File: src/rtl/rr_priority_encoder.sv
// rr_priority_encoder: registered N-input priority encoder with a sticky
// pending vector and a valid/ready output. Fixed (highest index first) or
// round-robin arbitration can be selected at run time through rr_mode.
module rr_priority_encoder #(
  parameter int N     = 8,
  parameter int IDX_W = $clog2(N)
) (
  input  logic             clk,
  input  logic             rst_n,
  input  logic [N-1:0]     req,
  input  logic             rr_mode,
  output logic [IDX_W-1:0] out_idx,
  output logic             out_valid,
  input  logic             out_ready,
  output logic [N-1:0]     pending
);

  // Returns the highest set index of v, or 0 when v is empty.
  function automatic logic [IDX_W-1:0] msb_idx(input logic [N-1:0] v);
    logic [IDX_W-1:0] r;
    r = '0;
    for (int i = 0; i < N; i++) begin
      if (v[i]) r = IDX_W'(i);
    end
    return r;
  endfunction

  // (a + b) mod N, valid for non-power-of-two N as well.
  function automatic logic [IDX_W-1:0] wrap_add(input logic [IDX_W-1:0] a,
                                                 input logic [IDX_W-1:0] b);
    logic [IDX_W:0] s;
    s = {1'b0, a} + {1'b0, b};
    if (s >= (IDX_W+1)'(N)) s = s - (IDX_W+1)'(N);
    return s[IDX_W-1:0];
  endfunction

  logic [IDX_W-1:0] last;      // index of the most recent accept (RR base)
  logic             accept;
  logic             load;
  logic [N-1:0]     acc_mask;
  logic [N-1:0]     cand;
  logic [IDX_W-1:0] base;
  logic [N-1:0]     rot;
  logic [IDX_W-1:0] sel_fixed;
  logic [IDX_W-1:0] sel_rr;
  logic [IDX_W-1:0] sel;

  assign accept   = out_valid && out_ready;
  assign load     = !out_valid || accept;
  assign acc_mask = accept ? (N'(1) << out_idx) : '0;
  // Set wins: a request arriving in the cycle its own index is accepted
  // is OR-ed back in after the accepted bit is cleared.
  assign cand     = (pending & ~acc_mask) | req;
  assign base     = accept ? out_idx : last;

  // Rotate cand so that index base-1 lands on the top bit; a plain
  // highest-first encode then realises the descending search b-1, ..., b.
  // NOTE: every always_comb output gets a default before any conditional
  // logic so that no path leaves it unassigned and infers a latch.
  always_comb begin
    rot = '0;
    for (int k = 0; k < N; k++) begin
      rot[k] = cand[wrap_add(IDX_W'(k), base)];
    end
  end

  assign sel_fixed = msb_idx(cand);
  assign sel_rr    = wrap_add(msb_idx(rot), base);
  assign sel       = rr_mode ? sel_rr : sel_fixed;

  // Sticky pending vector: clear the accepted bit, then merge new requests.
  // NOTE: sequential state uses non-blocking assignments so every flop
  // samples pre-edge values, independent of block ordering.
  always_ff @(posedge clk or negedge rst_n) begin
    if (!rst_n) begin
      pending <= '0;
    end else begin
      pending <= cand;
    end
  end

  // Output register: reload only when empty or being accepted, else hold.
  always_ff @(posedge clk or negedge rst_n) begin
    if (!rst_n) begin
      out_idx   <= '0;
      out_valid <= 1'b0;
    end else if (load) begin
      if (|cand) begin
        out_idx   <= sel;
        out_valid <= 1'b1;
      end else begin
        out_valid <= 1'b0;
      end
    end
  end

  // Round-robin base tracks the last accepted index.
  always_ff @(posedge clk or negedge rst_n) begin
    if (!rst_n) begin
      last <= '0;
    end else if (accept) begin
      last <= out_idx;
    end
  end

endmodule

File: config.mk
export PLATFORM = ihp-sg13g2
export DESIGN_NAME = rr_priority_encoder
export DESIGN_NICKNAME = d
export VERILOG_FILES = /design/src/rtl/rr_priority_encoder.sv
export SDC_FILE = /design/constraint.sdc
export NUM_CORES = 1
export LEC_CHECK = 0
export BUFFER_PORTS_ARGS = -buffer_cell sg13g2_buf_2
export CAP_MARGIN = 10
export CORE_UTILIZATION = 60
export CTS_BUF_LIST = sg13g2_buf_4
export DETAILED_ROUTE_END_ITERATION = 12
export MAX_ROUTING_LAYER = Metal4
export PLACE_DENSITY = 0.91
export SETUP_SLACK_MARGIN = 0.15
export SLEW_MARGIN = 30
export SYNTH_ARGS = -nofsm -noshare
export SYNTH_HDL_FRONTEND = slang
export SYNTH_SLANG_ARGS = --single-unit
File: constraint.sdc
create_clock -name clk -period 3.8 [get_ports clk]
set_input_delay 0.57 -clock clk [delete_from_list [all_inputs] [get_ports clk]]
set_output_delay 0.57 -clock clk [all_outputs]
set_load 0.1 [all_outputs]
==> results.toml, run 1 <==
[worst_setup_path]
path_class = "input pin to flop"
end_kind = "flop"
crit_required_ps = 3870
crit_fanout = 8
worst_ep_arrival_time_ps = 2490
start_kind = "input pin"

[die]
die_w_microns = 99.0
num_io_pins = 24
dieArea_sq_mm = 0.00980
start_util_pct = 64.1
coreArea_sq_mm = 0.00383
rows = 16
die_h_microns = 99.0
nWellTaps = 0

[drt]
wl_microns = 5370
drc = 0
routedWlPerCell_microns = 26.9
top_layer_used = "Metal4"
wl_metal2_microns = 2710
drtIter0Drc = 131
dr.pass1.iters = 4
routed_via_density = 6.99
drtAntennaViolNets = 0
metal3_length_microns = 2190
dr_wl_metal4_microns = 466
vias = 1397

[cts]
tritoncts = "built"
clock-sinks = 15
cts_resized = 0
ctsHoldBuffers = 0
cts_setup_buffers = 0
clk_path_buf_depth = 2
insertion_delay_ps = 190
cts_inserted_buffers = 5
cts.root.buffer_cell = "buf_4"
path_clk_slew_ps = 30
cts_htree_levels = 2

[power_and_ir_drop]
power.internal_uw = 443
total_power_uw = 718
clkPwrFrac_pct = 12.1
power.switching_uw = 275
power_frac_seq_pct = 34.8
swShare_pct = 38.3
power.leakage_nw = 85.7
peakVddDrop_mv = 1.85
comb_power_share_pct = 53.1
p_per_area_mw_per_mm2 = 262

[global_route]
grt_antenna_before_repair = 0
grt_max_degree = 9
grt_pass1_wl_microns = 8630
overflow = 0
track_usage_pct = 11.7
first_global_vias = 1368

[yosys]
ys_warn_count = 1
synth_area_leaders = "dfrbpq_1, mux2_2, o21ai_1"
ys_ff_latch = 15
syn_area_sq_mm = 0.00246
ys_top_cells_by_count = "o21ai_1, a21oi_1, dfrbpq_1, inv_1, nor2_1"
synth_largest_area_cell = "dfrbpq_1"
yosys.area.top_type_share_pct = 29.9
synth_most_common_cell = "o21ai_1"
synth-seq-area-share_pct = 29.9
syn_area_per_cell_sq_um = 14.5
synth_cell_type_count = 29
syn_inst = 169
synth_ff_type = "dfrbpq_1"
synth_fp_nets = 181

[run]
cap_violations = 0

[layout]
finalNonFillerCells = 200
fillers = 175
multi_input_area_sq_mm = 0.00160
fin_util_pct = 71.5
regArea_sq_um = 735
fin_nets = 213
area_growth_pct = 11.6
drive_above_1_share_pct = 22.5
diodes = 0
final_cell_area_sq_mm = 0.00274

[timing]
hold_slack_ps = 345
grt_setup_unrepaired = "false"
setup_ws_ps = 1380
worst_slew_pin_slew_ps = 344
setup-violations-final = 0
hold_viol_final = 0
finalCritPeriodShare_pct = 63.6
layout_min_cycle_time_ps = 2420
setup_tns_ps = 0
final_max_slew_viol_count = 0
skew_ps = 5.88
max_slew_margin_pct = 86.3
max_freq_mhz = 413
drv_fanout = 0

[placed_design]
post-dp-hpwl_microns = 4410
io_buffers = 23
pre_cts_ws_ps = 1220
place_area_sq_mm = 0.00266
place.gp.congestion = 0.661
place_inst = 194

[run_status]
outcome = "finished, final reports clean"

[hold_path]
hold_path.class = "flop to flop"
logic make-up (layout without fill, tap and decap cells):
| kind of cell | count (synthesis) | in the layout | share of synthesized area, % |
|---|---|---|---|
| AOI/OAI and AO/OA | 38 | 38 | 14.9 |
| DFF | 15 | 15 | 29.9 |
| muxes | 22 | 22 | 20.3 |
| and+or+nand+nor | 70 | 70 | 26.4 |
| xor gates and xnor gates | 6 | 6 | 3.55 |
| buffers and inverters | 18 | 49 | 4.87 |
final timing paths:
path | slack, ps | cells after the start | from | endpoint
worst min-delay path | 350 | 1 | out_idx[0]$_DFFE_PN0P_ | out_idx[0]$_DFFE_PN0P_
worst min register to register | 350 | 1 | out_idx[0]$_DFFE_PN0P_ | out_idx[0]$_DFFE_PN0P_
max in group asynchronous | 2860 | 2 | rst_n | pending[3]$_DFF_PN0_
worst max register to register | 1580 | 11 | out_valid$_DFFE_PN0P_ | out_idx[2]$_DFFE_PN0P_
worst max-delay path | 1380 | 12 | out_ready | out_idx[2]$_DFFE_PN0P_
min in group asynchronous | 640 | 1 | rst_n | pending[7]$_DFF_PN0_
metal layers:
metal,GRT usage (%),vias to the layer above
Metal1,-,674
Metal2,22.1,625
Metal3,11.9,98
Metal4,0.816,0
Metal5,-,-
power groups by stage:
stage	logic, mW	registers, mW	clock network, mW
detailed placement	0.374	0.252	0
CTS	0.375	0.250	0.0875
floorplan	0.246	0.310	0
global route	0.410	0.253	0.0952
global placement	0.366	0.250	0
finish	0.381	0.250	0.0868
layout make-up:
| type | count | share of cell area (%) |
|---|---|---|
| clock inverters | 1 | 0.199 |
| flip-flops and latches | 15 | 26.8 |
| repair buffers | 27 | 8.67 |
| clock buffers | 5 | 2.65 |
| inverters | 16 | 3.24 |
| multi-input cells | 136 | 58.4 |
cells in the final DEF, fill, tap and decap left out, types with 4 or more instances in the layout:
| master | count |
|---|---|
| nand2b_1 | 7 |
| dfrbpq_1 | 15 |
| mux4_1 | 4 |
| mux2_2 | 11 |
| inv_1 | 16 |
| buf_4 | 5 |
| nand2_1 | 10 |
| or4_1 | 5 |
| nand3_1 | 4 |
| buf_1 | 4 |
| or2_1 | 10 |
| o21ai_1 | 17 |
| a21oi_1 | 16 |
| nor3_1 | 4 |
| nor2_1 | 14 |
| mux2_1 | 7 |
| buf_2 | 23 |
| xnor2_1 | 6 |
| nor2b_1 | 4 |
critical path: stages:
cell and delay [ps]:
buf_2 90, nand2_2 150, mux2_2 210, buf_1 170
mux2_2 240, mux4_1 210, a21o_1 130, a22oi_1 130
nor2_1 90, a221oi_1 190, mux2_1 200, or2_1 110
flip-flops by register name (all words and copies together) (netlist names):
register / cells
pending: 8
out_valid: 1
out_idx: 3
last: 3
(Power assumes the default switching activity.)
==> run 2: changes to the inputs <==
--- a/config.mk
+++ b/config.mk
@@ -7,11 +7,11 @@
 export LEC_CHECK = 0
 export BUFFER_PORTS_ARGS = -buffer_cell sg13g2_buf_2
 export CAP_MARGIN = 10
-export CORE_UTILIZATION = 60
+export CORE_UTILIZATION = 54
 export CTS_BUF_LIST = sg13g2_buf_4
 export DETAILED_ROUTE_END_ITERATION = 12
 export MAX_ROUTING_LAYER = Metal4
-export PLACE_DENSITY = 0.91
+export PLACE_DENSITY = 0.87
 export SETUP_SLACK_MARGIN = 0.15
 export SLEW_MARGIN = 30
 export SYNTH_ARGS = -nofsm -noshare
==> constraint.sdc (replaced) <==
create_clock -name clk -period 2.15 [get_ports clk]
set_input_delay 0.3225 -clock clk [delete_from_list [all_inputs] [get_ports clk]]
set_output_delay 0.3225 -clock clk [all_outputs]
set_load 0.1 [all_outputs]
==> run 2 against run 1 <==
  * Wire length is 16% higher
  * Critical path type unchanged
  * Sequential cell count stayed put
  * Final cell count is 12% higher
  * Count of clock-buffer cells in the layout stayed put
  * Final area is 8.6% higher
  * Non-clock buffer count is 22 higher
  * Clock skew is 1.1 ps lower
  * First-iteration DRC count is 57% higher
  * Global-route usage is 1.2 points lower
  * Via count is 14% higher
  * Hold slack better by 14 ps
  * Combinational power is 96% higher
==> results.toml, run 2 (same netlist as run 1, synthesis figures left out) <==
[drt]
routed_via_density = 7.13
dr.pass1.iters = 4
drc = 0
wl_microns = 6250
dr_wl_metal4_microns = 898
metal3_length_microns = 2260
wl_metal2_microns = 3090
top_layer_used = "Metal4"
vias = 1598
drtAntennaViolNets = 0
routedWlPerCell_microns = 27.9
drtIter0Drc = 206

[layout]
top_register = "pending"
final_cell_mix = "buf_2, buf_1, inv_1"
final_common_cell = "buf_2"
fin_nets = 235
fillers = 172
largest_reg_flops = 8
diodes = 0
drive_above_1_share_pct = 25.4
final_cell_area_sq_mm = 0.00298
largestRegisters = "pending (8), last (3), out_idx (3)"
area_growth_pct = 21.2

[global_route]
overflow = 0
grt_pass1_wl_microns = 8760
grt_antenna_before_repair = 0
first_global_vias = 1428
grt_max_degree = 9
track_usage_pct = 10.5

[power_and_ir_drop]
comb_power_share_pct = 54.7
power_frac_seq_pct = 33.2
power.internal_uw = 842
power.leakage_nw = 107
power.switching_uw = 523
clkPwrFrac_pct = 12.1
peakVddDrop_mv = 3.82
swShare_pct = 38.3
p_per_area_mw_per_mm2 = 458

[timing]
drv_fanout = 0
final_max_slew_viol_count = 0
grt_setup_unrepaired = "false"
skew_ps = 4.81
hold_viol_final = 0
setup-violations-final = 0
max_slew_margin_pct = 90.1
worst_slew_pin_slew_ps = 249
layout_min_cycle_time_ps = 2020
max_freq_mhz = 494
finalCritPeriodShare_pct = 94.1
setup_ws_ps = 126

[worst_setup_path]
slowest_delay_ps = 200
crit_required_ps = 2220
start_kind = "input pin"
end_kind = "flop"
path_class = "input pin to flop"
cp_slowest_cell = "mux2_1"
reg2regPathDepth = 12
rr_startpoint = "out_idx[2]$_DFFE_PN0P_"
worst_ep_arrival_time_ps = 2090
crit_top_cell = "buf_2"
worstSetupStartpoint = "out_ready"
crit_chain = "buf_2, nand3b_1, buf_2, o21ai_1, buf_1, nor2_1, or4_1, a21o_1, a22oi_1, nor2_2, a221oi_1, mux2_1, or2_1"
crit_fanout = 7

[die]
dieArea_sq_mm = 0.0105
num_io_pins = 24
start_util_pct = 57.3
die_w_microns = 102
die_h_microns = 102
coreArea_sq_mm = 0.00429
rows = 17
nWellTaps = 0

[cts]
path_clk_slew_ps = 40
cts.root.buffer_cell = "buf_4"
ctsHoldBuffers = 0
clk_path_buf_depth = 2
insertion_delay_ps = 190
cts_htree_levels = 2
clock-sinks = 15
tritoncts = "built"
cts_inserted_buffers = 5

[hold_path]
min_from = "out_ready"
hold_path.class = "input pin to flop"
hold_path_depth = 2

[placed_design]
place_area_sq_mm = 0.00275
place.gp.congestion = 0.610
pre_cts_ws_ps = -3.91
post-dp-hpwl_microns = 4560
io_buffers = 23

[run]
cap_violations = 0

[run_status]
outcome = "finished, final reports clean"
[run 2: final timing paths]
kind	end	slack, ps
worst max-delay path	out_idx[2]$_DFFE_PN0P_	130
worst min-delay path	out_valid$_DFFE_PN0P_	360
worst max register to register	out_idx[2]$_DFFE_PN0P_	130
worst min register to register	out_idx[0]$_DFFE_PN0P_	370
max in group asynchronous	last[0]$_DFF_PN0_	1470
min in group asynchronous	pending[7]$_DFF_PN0_	380
[run 2: worst max-delay path, delay by kind of cell]
kind / cells / cell delay, ps
buf+inv: 3 / 400
compound gates: 4 / 620
simple gates: 5 / 550
mux: 1 / 200
[run 2: timing repair]
action / CTS / global route
gates resized for setup: 0 / 5
setup buffers: 0 / 12
setup endpoints to repair: 0 / 3
[run 2: metal layers]
| metal | up-vias | global-route usage, % |
|---|---|---|
| Metal5 | - | - |
| Metal4 | 0 | 0.233 |
| Metal3 | 144 | 9.93 |
| Metal2 | 731 | 21.5 |
| Metal1 | 723 | - |
[run 2: power by group through the flow]
stage	registers [mW]	clock network, mW	logic (mW)
floorplan	0.552	0	0.435
global placement	0.451	0	0.644
detailed placement	0.451	0	0.665
CTS	0.448	0.164	0.666
global route	0.457	0.175	0.791
finish	0.453	0.165	0.747
[run 2: area by class of cell]
| type | count | area, sq um | share of cell area (%) |
|---|---|---|---|
| clock buffers | 5 | 72.6 | 2.44 |
| flip-flops and latches | 15 | 742 | 24.9 |
| clock inverters | 3 | 16.3 | 0.548 |
| multi-input cells | 136 | 1620 | 54.5 |
| repair buffers | 49 | 435 | 14.6 |
| inverters | 16 | 88.9 | 2.99 |
[run 2: stage by stage]
| step | power, mW | instances | TNS (ps) | util, % | hold slack (ps) |
|---|---|---|---|---|---|
| 5_1_grt | 1.42 | 224 | 0 | 69.4 | 357 |
| 3_3_place_gp | 1.09 | 204 | 0 | 64.0 | 327 |
| 2_1_floorplan | 0.987 | 169 | 0 | - | 356 |
| 3_5_place_dp | 1.12 | 204 | -3.91 | 64.0 | 347 |
| 4_1_cts | 1.28 | 212 | 0 | 66.1 | 344 |
| 6_report | 1.37 | 224 | 0 | 69.4 | 359 |
